$ cat src/rtl/shift_pipe_pkg.sv
// Shared constants and the count-width helper for the shift_pipe slice.
// The count needs clog2(DEPTH+1) bits so it can represent a completely full pipe.
package shift_pipe_pkg;

   localparam int DEFAULT_WIDTH = 8;
   localparam int DEFAULT_DEPTH = 2;

   function automatic int count_width(input int depth);
      return $clog2(depth + 1);
   endfunction

endpackage

$ cat src/rtl/shift_pipe_stage.sv
// One pipe stage: a data word plus a valid bit, with load/hold and synchronous clear.
// Latency is one cycle on load; the stage holds its contents whenever load is low.
module shift_pipe_stage
   import shift_pipe_pkg::*;
#(
   parameter int WIDTH = DEFAULT_WIDTH
) (
   input  logic             clk,
   input  logic             rstn,
   input  logic             clr,
   input  logic             load,
   input  logic             d_valid,
   input  logic [WIDTH-1:0] d_data,
   output logic             q_valid,
   output logic [WIDTH-1:0] q_data
);

   // A clear drops only the valid bit; the data of an invalid stage is don't-care.
   always_ff @(posedge clk) begin
      if (!rstn) begin
         q_valid <= 1'b0;
         q_data  <= '0;
      end else if (clr) begin
         q_valid <= 1'b0;
      end else if (load) begin
         q_valid <= d_valid;
         q_data  <= d_data;
      end
   end

endmodule

$ cat src/rtl/shift_pipe.sv
// Elastic DEPTH-stage register pipe with bubble collapse; latency DEPTH-1 edges after accept.
// in_ready is a purely combinational chain from out_ready, so a full pipe pushes and pops together.
module shift_pipe
   import shift_pipe_pkg::*;
#(
   parameter int WIDTH = DEFAULT_WIDTH,
   parameter int DEPTH = DEFAULT_DEPTH
) (
   input  logic                          clk,
   input  logic                          rstn,
   input  logic                          flush,
   input  logic                          in_valid,
   input  logic [WIDTH-1:0]              in_data,
   output logic                          in_ready,
   output logic                          out_valid,
   output logic [WIDTH-1:0]              out_data,
   input  logic                          out_ready,
   output logic [count_width(DEPTH)-1:0] count
);

   localparam int CW = count_width(DEPTH);

   logic [DEPTH-1:0] stg_valid;
   logic [DEPTH-1:0] stg_accept;
   logic [WIDTH-1:0] stg_data [DEPTH];
   logic             push;
   logic             pop;

   // A stage can accept if it, or any stage downstream of it, is empty, or the output is draining.
   always_comb begin : ready_chain
      logic chain;
      chain      = out_ready;
      stg_accept = '0;
      for (int i = DEPTH - 1; i >= 0; i--) begin
         chain         = chain | ~stg_valid[i];
         stg_accept[i] = chain;
      end
   end

   assign in_ready  = stg_accept[0];
   assign push      = in_valid & in_ready;
   assign out_valid = stg_valid[DEPTH-1];
   assign out_data  = stg_data[DEPTH-1];
   assign pop       = out_valid & out_ready;

   for (genvar g = 0; g < DEPTH; g++) begin : g_stage
      logic             ld_valid;
      logic [WIDTH-1:0] ld_data;

      if (g == 0) begin : g_head
         assign ld_valid = push;
         assign ld_data  = in_data;
      end else begin : g_body
         assign ld_valid = stg_valid[g-1];
         assign ld_data  = stg_data[g-1];
      end

      shift_pipe_stage #(
         .WIDTH (WIDTH)
      ) u_stage (
         .clk     (clk),
         .rstn    (rstn),
         .clr     (flush),
         .load    (stg_accept[g]),
         .d_valid (ld_valid),
         .d_data  (ld_data),
         .q_valid (stg_valid[g]),
         .q_data  (stg_data[g])
      );
   end

   always_ff @(posedge clk) begin
      if (!rstn) begin
         count <= '0;
      end else if (flush) begin
         count <= '0;
      end else if (push && !pop) begin
         count <= count + CW'(1);
      end else if (pop && !push) begin
         count <= count - CW'(1);
      end
   end

endmodule

$ cat config.mk
export PLATFORM = ihp-sg13g2
export DESIGN_NAME = shift_pipe
export DESIGN_NICKNAME = d
export VERILOG_FILES = /design/src/rtl/shift_pipe_pkg.sv /design/src/rtl/shift_pipe_stage.sv /design/src/rtl/shift_pipe.sv
export SDC_FILE = /design/constraint.sdc
export NUM_CORES = 1
export LEC_CHECK = 0
export BUFFER_PORTS_ARGS = -buffer_cell sg13g2_buf_2
export CORE_MARGIN = 20
export CORE_UTILIZATION = 48
export CTS_CLUSTER_SIZE = 8
export DETAILED_ROUTE_END_ITERATION = 12
export GPL_TIMING_DRIVEN = 1
export PLACE_DENSITY = 0.76
export SLEW_MARGIN = 20
export SYNTH_ARGS = -nofsm -noshare
export SYNTH_HDL_FRONTEND = slang
export SYNTH_HIERARCHICAL = 1
export SYNTH_SLANG_ARGS = --single-unit
$ cat constraint.sdc
create_clock -name clk -period 0.8 [get_ports clk]
set_input_delay 0.08 -clock clk [delete_from_list [all_inputs] [get_ports clk]]
set_output_delay 0.08 -clock clk [all_outputs]
set_load 0.01 [all_outputs]
# == After elaboration in Yosys (flattened, before gate mapping) ==
# Index checks and enable logic that the tools add are counted.
# op_classes
magnitude_cmp,0
bitwise,8
muxes,2
n_addsub,2
n_div,0
eq_ne,0
reduce_logical,8
shift,0
mul,0
# ops
cell,count
2-bit two-way mux,2
1-bit NOT,4
2-bit AND reduction,2
"2-bit by 1-bit adder with 2-bit output, second input constant",1
1-bit AND,2
1-bit logical AND,2
1-bit logical NOT,2
1-bit OR,2
2-bit nonzero test,1
2-bit OR reduction,1
"2-bit by 1-bit subtractor with 2-bit output, second input constant",1
# word_totals
ff_bits,20
latch_bits,0
romBits,0
word_cells,25
memories,0
mem_bits_rw,0
inputBits,13

# == Logic depth before layout (Yosys ltp) ==
# Gate-level depths: netlist (run 1).
# depth
depth_word,8
mapped_depth,4

# == By module ==
# Netlist (run 1), hierarchy kept.
# by_module_without_submodules
mod,cells_each,seq_area_each_um2,instances,area_each_um2
shift_pipe_stage,41,440.9,2,818.3
shift_pipe,18,98.0,1,261.2

# == Least setup slack after synthesis (run 1) ==
# No wires, ideal clock.
# synth_timing
path_kind,register to register
start,register g_stage[1].u_stage.q_valid
end,register g_stage[0].u_stage.q_data[0]
stages_incl_launch_ff,5
path_slack_ns,-0.115
arrival_ns,0.797
period_less_slack_ns,0.915
path_buffers,1
cell_sequence,dfrbpq_1 > nand3b_1 > nor2b_2 > buf_8 > mux2_1
# synth_via
elab_chain_len,4
# synth_rtl
item,line_no,source
start: declaration,shift_pipe_stage.sv:14,"output logic q_valid,"
start signal: assignment,shift_pipe_stage.sv:26,q_valid <= d_valid;
1-bit NOT,shift_pipe.sv:35,chain = chain | ~stg_valid[i];
1-bit OR (2 in a row),shift_pipe.sv:35,
named net in_ready,shift_pipe.sv:14,"output logic in_ready,"
2-bit AND reduction (no source line),-,
end signal: assignment,shift_pipe_stage.sv:27,q_data <= d_data;
end: declaration,shift_pipe_stage.sv:15,output logic [WIDTH-1:0] q_data
# The timed path passes the listed nets, and every way through them passes these cells.
# A chain may end at the register's enable or synchronous reset.

# == Worst setup path after layout (run 1) ==
# layout_timing
start,register g_stage[0].u_stage.q_valid
end,register count[1]
# layout_via
elab_chain_len,6
# layout_rtl
item,line_no,source
start: declaration,shift_pipe_stage.sv:14,
start signal: assignment,shift_pipe_stage.sv:26,
1-bit NOT (*),shift_pipe.sv:35,
1-bit OR (*),shift_pipe.sv:35,
1-bit AND (*),shift_pipe.sv:41,assign push = in_valid & in_ready;
1-bit logical NOT,shift_pipe.sv:79,end else if (pop && !push) begin
1-bit logical AND,shift_pipe.sv:79,
2-bit nonzero test (no source line),-,
end signal: assignment,shift_pipe.sv:78,count <= count + CW'(1);
end signal: assignment,shift_pipe.sv:80,count <= count - CW'(1);
end: declaration,shift_pipe.sv:18,output logic [count_width(DEPTH)-1:0] count
# Mark *: on every way between the ends. The rest lies on a longest branch, timed or not.

==> out/summary.txt, run 1 <==
======================================================================================
Total die area ..........................................................   0.0106 mm²
Maximum buffer depth of the clock tree ..................................            2
Hold Violations, Final ..................................................            0
Iter 0 DRT Violations ...................................................           21
Clock root cell .........................................................        buf_2
Register clock-pin slew on the reported worst setup and hold paths ......      0.06 ns
Beginning of the critical path .......................................... g_stage[0].u_stage/q_valid$_SDFFE_PP0P_
Detailed-route wire length ..............................................      3170 µm
Leakage .................................................................      82.0 nW
Power per unit of standard cell area ....................................   814 mW/mm²
Leading post-synthesis cells by cell area ............................... dfrbpq_1, and2_1, mux2_1, nand2b_1, buf_8
Routed via count ........................................................          796
Placeable core region ...................................................  0.00354 mm²
Clock tree from TritonCTS ...............................................         done
Final Max Slew Viols ....................................................            0
Measured slew at the worst slew-check pin ...............................     0.133 ns
Worst Setup Path Type ...................................................   reg -> reg
Stages on the worst setup path ..........................................            5
Drt via density .........................................................         4.98
Initial standard-cell utilization of the core ...........................        0.536
Number of antenna violations at the first check in global routing .......            0
Ratio of cells with drive above 1 in the final layout ...................        0.269
Standard-cell row count .................................................           15
Vias in the first global route ..........................................          801
Routability congestion estimate .........................................        0.492
Crit path max fanout ....................................................            3
Critical Path Source Type ...............................................         flop
Clock latency reported for the late side of the worst-skew pair .........      0.19 ns
Maximum Capacitance Violations ..........................................            0
Largest incremental delay on the critical path ..........................      0.20 ns
Mean cell area of the mapped netlist ....................................     19.0 µm²
Register bit count reported by yosys ....................................           20
Syn Inst Count ..........................................................          100
Largest net degree at the start of global routing .......................            9
Max IR drop VDD .........................................................      5.01 mV
Antenna diode count .....................................................            0
Top-level port count ....................................................           25
GRT Util Overall ........................................................       0.0448
Total net switching power ...............................................   0.000313 W
Type of destination of the critical path ................................         flop
Max-fanout violation count ..............................................            0
CTS Sinks ...............................................................           20
Path category of the worst min-delay check ..............................    in -> reg
Reg2Reg Launch Point .................................................... g_stage[0].u_stage/q_valid$_SDFFE_PP0P_
Tightest slew margin relative to the limit ..............................        0.947
Placed Instances ........................................................          147
Area share of the largest cell type after synthesis .....................        0.516
Worst min-delay path startpoint .........................................        flush
Most frequent cells in the layout ....................................... and2_1, buf_2, tiehi
Outcome .................................................................    completed
Fin crit period .........................................................     0.799 ns
Total clock buffers created by CTS ......................................            5
Relative contribution of the clock network to total power ...............        0.195
Final non-filler cell total .............................................          160
Warning count from the yosys run ........................................            5
Ratio of final minimum period to clock period ...........................        0.998
F_max ...................................................................     1250 MHz
Antenna viol nets, final ................................................            0
Series of cell instances along the critical path ........................ buf_2 -> o21ai_1 -> nand3_1 -> a21oi_1 -> nand2b_1
Number of distinct standard cells referenced by the synthesized netlist .           17
Global-route wire length before repair ..................................      5030 µm
Sequential fraction of the synthesis area ...............................        0.516
Height of the die .......................................................       103 µm
Cell at the slowest stage of the critical path ..........................     dfrbpq_2
Number of cell instances on the worst register-to-register path .........            5
H-tree Lvls .............................................................            2
Number of inserted filler cells in the final layout .....................          181
Switch share ............................................................        0.157
Number of port buffers ..................................................           24
Detailed-route DRC error count ..........................................            0
Clock Skews .............................................................   0.00312 ns
Most common cell after layout, fill and taps aside ......................       and2_1
Required time of the worst setup path ...................................      0.88 ns
Reg area ................................................................      983 µm²
HPWL after detailed placement ...........................................      2490 µm
Synth-to-Final Area Change ..............................................        28.9%
Power Internal ..........................................................    0.00168 W
Unrepaired setup endpoints after global routing .........................         true
Remaining global-route overflow .........................................            0
Arrival time at the worst endpoint ......................................      0.88 ns
Hold Path Stages ........................................................            3
Tapcells inserted .......................................................            0
Combinational group share of total power ................................        0.098
Count of nets after finishing ...........................................          172
Total of endpoints with negative setup slack in the final report ........            0
Area of the mapped netlist ..............................................  0.00190 mm²
Post-detailed-route wirelength per cell .................................      19.8 µm
CP bufs+invs ............................................................            1
Chip width ..............................................................       103 µm
Multi-input combinational cell area .....................................      836 µm²
Largest area contributor in the netlist .................................     dfrbpq_1
Gate family responsible for the most delay along the worst path ......... compound AO/OA/AOI/OAI gates
DR pass1 iterations .....................................................            4
Setup Total Neg Slack ...................................................         0 ns
Part of the total power dissipated in sequential elements ...............        0.708
======================================================================================
through the flow:
step	hold slack [ns]	cell area [µm²]	utilization	power, W	setup WS (ns)
floorplan	0.191	2020	-	0.00155	-0.0693
global placement	0.298	2310	0.654	0.00161	0.000261
detailed placement	0.315	2310	0.654	0.00162	-0.0344
CTS	0.107	2430	0.687	0.00200	-0.00695
global route	0.101	2450	0.691	0.00206	-0.0525
finish	0.117	2450	0.691	0.00199	0.00138
final cells by class:
cell class | count | share of cell area
Clock buffer | 8 | 0.0274
Multi-Input combinational cell | 73 | 0.342
Sequential cell | 20 | 0.402
Tie cell | 20 | 0.0593
Timing Repair Buffer | 39 | 0.169
per-layer routing:
layer	part of all wire	routed length, µm	up-vias	GRT usage
Metal5	0	0	-	0
Metal2	0.55	1730	335	0.112
Metal4	0.032	100	0	0
Metal1	-	-	440	-
Metal3	0.42	1340	21	0.0718
worst min-delay path: stages:
cell and delay [ns]:
buf_2 0.09, nand2b_1 0.08, a21oi_1 0.03
path summary, 6_finish.rpt:
check,end,slack [ns]
setup / recovery,count[1]$_SDFFE_PP0P_,0.001
hold / removal,g_stage[1].u_stage/q_valid$_SDFFE_PP0P_,0.12
setup reg to reg,count[1]$_SDFFE_PP0P_,0.001
hold reg to reg,g_stage[1].u_stage/q_valid$_SDFFE_PP0P_,0.32
state kept, by name, indices dropped and copies added, names as in the netlist:
register                 flops
count                        2
g_stage.u_stage/q_data      16
g_stage.u_stage/q_valid      2
kinds of logic after synthesis:
kind of cell    after synthesis  synth area share
compound gates                5            0.0248
xor+xnor                      1           0.00765
buf+inv                       4            0.0344
flops                        20             0.516
mux                          16             0.153
other cells                   3            0.0115
simple gates                 51             0.252
synthesized netlist by cell type:
cell and n:
nand3_1 1, nor2b_1 1, and2_1 34, dfrbpq_1 20, mux2_1 16, buf_8 2, nand2b_1 7, buf_2 2
nand3b_1 2, a22oi_1 1, nand4_1 1, nor2b_2 3, a21oi_1 3, o21ai_1 1, xnor2_1 1, tiehi 3
nand2_1 2
power by group through the flow:
stage / combinational, W / clock (W) / sequential (W)
6_report: 0.000194 / 0.000388 / 0.00141
2_1_floorplan: 0.000113 / 0 / 0.00143
3_3_place_gp: 0.000180 / 0 / 0.00143
3_5_place_dp: 0.000184 / 0 / 0.00143
5_1_grt: 0.000213 / 0.000436 / 0.00141
4_1_cts: 0.000192 / 0.000401 / 0.00141
repair_timing:
| action | in CTS | in global routing |
|---|---|---|
| endpoints found under the setup margin | 9 | 9 |
| pin swaps | 1 | 1 |
| hold buffers | 0 | 0 |
| setup buffers | 4 | 2 |
| cloned | 0 | 0 |
| gates resized for setup | 2 | 3 |
Power figures use the tool's default switching activity.
==> run 2: changes to the inputs <==
--- a/config.mk
+++ b/config.mk
@@ -6,12 +6,16 @@
 export NUM_CORES = 1
 export LEC_CHECK = 0
 export BUFFER_PORTS_ARGS = -buffer_cell sg13g2_buf_2
+export CELL_PAD_IN_SITES_DETAIL_PLACEMENT = 1
+export CELL_PAD_IN_SITES_GLOBAL_PLACEMENT = 1
+export CORE_ASPECT_RATIO = 1.2
 export CORE_MARGIN = 20
-export CORE_UTILIZATION = 48
+export CORE_UTILIZATION = 39
 export CTS_CLUSTER_SIZE = 8
 export DETAILED_ROUTE_END_ITERATION = 12
 export GPL_TIMING_DRIVEN = 1
 export PLACE_DENSITY = 0.76
+export SKIP_CTS_REPAIR_TIMING = 1
 export SLEW_MARGIN = 20
 export SYNTH_ARGS = -nofsm -noshare
 export SYNTH_HDL_FRONTEND = slang
==> out/summary.txt, run 2 (synthesis results as in run 1) <==
=================================================================================
Series of cell instances along the critical path ................... buf_2 -> o21ai_1 -> a22oi_1 -> xnor2_1 -> and2_1
Iter 0 DRT Violations ..............................................           29
Most flop-heavy register ........................................... g_stage.u_stage/q_data
Antenna viol nets, final ...........................................            0
Detailed-route DRC error count .....................................            0
Number of antenna violations at the first check in global routing ..            0
Hold Violations, Final .............................................            0
Part of the total power dissipated in sequential elements ..........        0.669
Path category of the worst min-delay check .........................    in -> reg
Number of port buffers .............................................           24
Total die area .....................................................   0.0121 mm²
Total of endpoints with negative setup slack in the final report ...            0
Worst Setup Path Type ..............................................   reg -> reg
Most frequent cells in the layout .................................. and2_1, buf_2, tiehi
Final non-filler cell total ........................................          158
Placement Setup Slack ..............................................   -0.0391 ns
Largest incremental delay on the critical path .....................      0.20 ns
GRT Util Overall ...................................................       0.0391
Detailed-route wire length .........................................      3200 µm
Remaining global-route overflow ....................................            0
Unrepaired setup endpoints after global routing ....................         true
Biggest regs ....................................................... g_stage.u_stage/q_data (16), count (2), g_stage.u_stage/q_valid (2)
Maximum Capacitance Violations .....................................            0
DR pass1 iterations ................................................            4
Most common cell after layout, fill and taps aside .................       and2_1
Clock latency reported for the late side of the worst-skew pair ....      0.19 ns
Required time of the worst setup path ..............................      0.88 ns
Measured slew at the worst slew-check pin ..........................     0.120 ns
Drt via density ....................................................         4.71
Combinational group share of total power ...........................        0.092
Gate family responsible for the most delay along the worst path ....   flip-flops
Clock Skews ........................................................   0.00125 ns
Chip width .........................................................       104 µm
Clock tree from TritonCTS ..........................................         done
Vias in the first global route .....................................          838
Switch share .......................................................        0.153
Standard-cell row count ............................................           19
Cell at the slowest stage of the critical path .....................     dfrbpq_2
Fin crit period ....................................................     0.795 ns
Final Max Slew Viols ...............................................            0
Power Internal .....................................................    0.00179 W
Type of destination of the critical path ...........................         flop
HPWL after detailed placement ......................................      2570 µm
Count of nets after finishing ......................................          170
Tightest slew margin relative to the limit .........................        0.952
Critical Path Source Type ..........................................         flop
Ratio of cells with drive above 1 in the final layout ..............        0.266
Global-route wire length before repair .............................      4980 µm
F_max ..............................................................     1260 MHz
Maximum buffer depth of the clock tree .............................            2
Outcome ............................................................    completed
Relative contribution of the clock network to total power ..........        0.239
Clock root cell ....................................................        buf_4
Top-level port count ...............................................           25
H-tree Lvls ........................................................            2
Max-fanout violation count .........................................            0
Post-detailed-route wirelength per cell ............................      20.3 µm
Leakage ............................................................       130 nW
Largest register FFs ...............................................           16
Largest net degree at the start of global routing ..................            9
Max IR drop VDD ....................................................      3.72 mV
Tapcells inserted ..................................................            0
Placed Instances ...................................................          148
Crit path max fanout ...............................................            4
Final WS setup .....................................................   0.00475 ns
Placeable core region ..............................................  0.00455 mm²
Register clock-pin slew on the reported worst setup and hold paths .      0.04 ns
Routability congestion estimate ....................................        0.477
Synth-to-Final Area Change .........................................        30.3%
Antenna diode count ................................................            0
Initial standard-cell utilization of the core ......................        0.417
Total clock buffers created by CTS .................................            5
Final Total Pwr ....................................................    0.00212 W
Total net switching power ..........................................   0.000325 W
CP bufs+invs .......................................................            1
CTS Sinks ..........................................................           20
Routed via count ...................................................          744
Height of the die ..................................................       116 µm
Arrival time at the worst endpoint .................................      0.87 ns
Setup Total Neg Slack ..............................................         0 ns
Ratio of final minimum period to clock period ......................        0.994
Power per unit of standard cell area ...............................   856 mW/mm²
Final standard cell utilization of the core ........................        0.543
=================================================================================
-- run 2: changes by cell type in the layout (fill, tap and decap cells not counted), sizes merged --
cell,previous run,this run
buf,47,45
-- run 2: stage by stage --
stage               hold slack [ns]  instance area (µm²)
floorplan                     0.191                 2020
global placement              0.297                 2330
detailed placement            0.318                 2330
CTS                           0.114                 2420
global route                  0.119                 2470
finish                        0.116                 2470
-- run 2: final cells by class --
| type | instances | area [µm²] |
|---|---|---|
| Sequential cell | 20 | 983 |
| Timing Repair Buffer | 37 | 419 |
| Fill cell | 312 | 2080 |
| Clock buffer | 8 | 94.3 |
| Multi-Input combinational cell | 73 | 831 |
| Tie cell | 20 | 145 |
-- run 2: worst reg2reg max path, stage by stage (launching register included) --
cell and delay (ns):
dfrbpq_2 0.20, buf_2 0.09, o21ai_1 0.07, a22oi_1 0.11, xnor2_1 0.11, and2_1 0.10
-- run 2: power groups by stage --
stage / registers, W / logic (W) / clock network (W)
floorplan: 0.00143 / 0.000113 / 0
global placement: 0.00143 / 0.000185 / 0
detailed placement: 0.00143 / 0.000189 / 0
CTS: 0.00142 / 0.000190 / 0.000529
global route: 0.00142 / 0.000212 / 0.000570
finish: 0.00142 / 0.000195 / 0.000506
-- run 2: path summary, 6_finish.rpt --
kind | start | to | slack, ns | cells past startpoint
min | flush | g_stage[0].u_stage/q_valid$_SDFFE_PP0P_ | 0.12 | 3
max | g_stage[1].u_stage/q_valid$_SDFFE_PP0P_ | count[0]$_SDFFE_PP0P_ | 0.005 | 5
max reg2reg | g_stage[1].u_stage/q_valid$_SDFFE_PP0P_ | count[0]$_SDFFE_PP0P_ | 0.005 | 5
min reg2reg | count[1]$_SDFFE_PP0P_ | count[1]$_SDFFE_PP0P_ | 0.33 | 2
-- run 2: metal layers --
metal / routed length (µm) / share of wire / vias to the layer above / track usage
Metal5: 0 / 0 / - / 0
Metal2: 1920 / 0.60 / 301 / 0.107
Metal4: 13 / 0.0041 / 0 / 0
Metal1: - / - / 439 / -
Metal3: 1270 / 0.40 / 4 / 0.0559
==> run 3: changes to the inputs <==
--- a/config.mk
+++ b/config.mk
@@ -9,7 +9,6 @@
 export CELL_PAD_IN_SITES_DETAIL_PLACEMENT = 1
 export CELL_PAD_IN_SITES_GLOBAL_PLACEMENT = 1
 export CORE_ASPECT_RATIO = 1.2
-export CORE_MARGIN = 20
 export CORE_UTILIZATION = 39
 export CTS_CLUSTER_SIZE = 8
 export DETAILED_ROUTE_END_ITERATION = 12
@@ -21,3 +20,4 @@
 export SYNTH_HDL_FRONTEND = slang
 export SYNTH_HIERARCHICAL = 1
 export SYNTH_SLANG_ARGS = --single-unit
+export TNS_END_PERCENT = 10
==> out/summary.txt, run 3 (synthesis results as in run 1) <==
=================================================================================
Routed length on Metal3 ............................................      1350 µm
Maximum Capacitance Violations .....................................            0
Power Internal .....................................................    0.00178 W
Number of cell instances on the worst register-to-register path ....            4
Total net switching power ..........................................   0.000330 W
Part of the total power dissipated in sequential elements ..........        0.671
Worst min-delay path startpoint ....................................        flush
HPWL after detailed placement ......................................      2550 µm
Height of the die ..................................................       111 µm
Initial standard-cell utilization of the core ......................        0.417
Setup Total Neg Slack ..............................................  -0.00263 ns
Final non-filler cell total ........................................          159
Most common cell after layout, fill and taps aside .................       and2_1
Placement Setup Slack .............................................. 0.00000355 ns
Largest register FFs ...............................................           16
Tapcells inserted ..................................................            0
Measured slew at the worst slew-check pin ..........................     0.119 ns
Required time of the worst setup path ..............................      0.88 ns
Final standard cell utilization of the core ........................        0.532
Leakage ............................................................       132 nW
Hold path endpoint ................................................. g_stage[0].u_stage/q_valid$_SDFFE_PP0P_
Most flop-heavy register ........................................... g_stage.u_stage/q_data
Number of port buffers .............................................           24
Largest net degree at the start of global routing ..................            9
Total of endpoints with negative setup slack in the final report ...            1
Detailed-route wire length .........................................      3210 µm
Detailed-route DRC error count .....................................            0
Combinational group share of total power ...........................        0.087
Ratio of final minimum period to clock period ......................         1.00
Standard-cell row count ............................................           19
Top-level port count ...............................................           25
Ratio of cells with drive above 1 in the final layout ..............        0.264
Tightest slew margin relative to the limit .........................        0.952
Wire length on Metal2 ..............................................      1850 µm
Drt via density ....................................................         4.80
Final WS setup .....................................................  -0.00263 ns
Max-fanout violation count .........................................            0
Chip width .........................................................      98.7 µm
Biggest regs ....................................................... g_stage.u_stage/q_data (16), count (2), g_stage.u_stage/q_valid (2)
Total clock buffers created by CTS .................................            5
Register clock-pin slew on the reported worst setup and hold paths .      0.04 ns
CTS Sinks ..........................................................           20
Iter 0 DRT Violations ..............................................           27
Crit path max fanout ...............................................            6
H-tree Lvls ........................................................            2
Count of nets after finishing ......................................          171
Max IR drop VDD ....................................................      7.11 mV
Clock latency reported for the late side of the worst-skew pair ....      0.19 ns
Outcome ............................................................ complete, but fails checks
Wire length on Metal4 ..............................................         3 µm
Fin crit period ....................................................     0.803 ns
Worst Setup Path Type ..............................................   reg -> reg
Power per unit of standard cell area ...............................   872 mW/mm²
Hold Violations, Final .............................................            0
Remaining global-route overflow ....................................            0
Type of destination of the critical path ...........................         flop
Arrival time at the worst endpoint .................................      0.88 ns
Clock Skews ........................................................  0.000696 ns
Hold Path Stages ...................................................            3
Clock root cell ....................................................        buf_4
Antenna viol nets, final ...........................................            0
Routability congestion estimate ....................................        0.470
Routed via count ...................................................          763
Relative contribution of the clock network to total power ..........        0.242
Antenna diode count ................................................            0
Most frequent cells in the layout .................................. and2_1, buf_2, tiehi
Global-route wire length before repair .............................      5230 µm
Post-detailed-route wirelength per cell ............................      20.2 µm
Number of antenna violations at the first check in global routing ..            0
Final-layout worst hold slack ......................................     0.117 ns
Placed Instances ...................................................          149
Total die area .....................................................   0.0110 mm²
Placeable core region ..............................................  0.00455 mm²
Maximum buffer depth of the clock tree .............................            2
Violated checks .................................................... negative setup slack
Vias in the first global route .....................................          857
GRT Util Overall ...................................................       0.0454
Clock tree from TritonCTS ..........................................         done
Reg2reg setup slack ................................................    -0.003 ns
Final Max Slew Viols ...............................................            0
Path category of the worst min-delay check .........................    in -> reg
F_max ..............................................................     1250 MHz
Unrepaired setup endpoints after global routing ....................         true
Critical Path Source Type ..........................................         flop
RR Endpoint ........................................................ g_stage[1].u_stage/q_data[4]$_SDFFE_PN0P_
Switch share .......................................................        0.156
Reg2Reg Launch Point ............................................... g_stage[1].u_stage/q_valid$_SDFFE_PP0P_
DR pass1 iterations ................................................            4
Synth-to-Final Area Change .........................................        27.6%
=================================================================================
## run 3: cell types whose count changed in the layout (fill, tap and decap cells not counted), sizes merged
cell,delta
buf,+1
## run 3: metal layers
metal   global-route usage  up-vias  part of all wire
Metal3              0.0657        2              0.42
Metal1                   -      440                 -
Metal2               0.122      321              0.58
Metal5                   0        -                 0
Metal4                   0        0           0.00094
## run 3: critical path, stage by stage (launching register included)
cell	delay, ns
dfrbpq_2	0.21
nand2b_1	0.07
nor2b_2	0.14
buf_2	0.11
mux2_1	0.16
## run 3: stage by stage
stage	power, W	cell area, µm²
3_5_place_dp	0.00161	2290
3_3_place_gp	0.00161	2290
5_1_grt	0.00220	2420
4_1_cts	0.00212	2390
6_report	0.00211	2420
2_1_floorplan	0.00155	2020
## run 3: final cells by class
| class | count | area, µm² |
|---|---|---|
| clock buffer | 8 | 94.3 |
| multi-input combinational | 73 | 831 |
| fill | 317 | 2130 |
| sequential | 20 | 983 |
| timing repair buffer | 38 | 368 |
| tie | 20 | 145 |
## run 3: worst max-delay path by stage
stage	startpoint	endpoint	cells after the start
after detailed placement	g_stage[1].u_stage/q_valid$_SDFFE_PP0P_	g_stage[0].u_stage/q_data[5]$_SDFFE_PN0P_	4
final	g_stage[1].u_stage/q_valid$_SDFFE_PP0P_	g_stage[1].u_stage/q_data[4]$_SDFFE_PN0P_	4
after global placement	g_stage[1].u_stage/q_valid$_SDFFE_PP0P_	g_stage[1].u_stage/q_data[0]$_SDFFE_PN0P_	4
after CTS	g_stage[1].u_stage/q_valid$_SDFFE_PP0P_	in_ready	3
after global routing	g_stage[1].u_stage/q_valid$_SDFFE_PP0P_	g_stage[1].u_stage/q_data[4]$_SDFFE_PN0P_	4
after floorplan	g_stage[1].u_stage/q_valid$_SDFFE_PP0P_	g_stage[0].u_stage/q_data[0]$_SDFFE_PN0P_	4
## run 3: power by group through the flow
stage          registers [W]  logic [W]  clock network [W]
2_1_floorplan        0.00143   0.000113                  0
3_3_place_gp         0.00143   0.000174                  0
3_5_place_dp         0.00143   0.000178                  0
4_1_cts              0.00142   0.000179           0.000528
5_1_grt              0.00142   0.000204           0.000572
6_report             0.00142   0.000184           0.000512
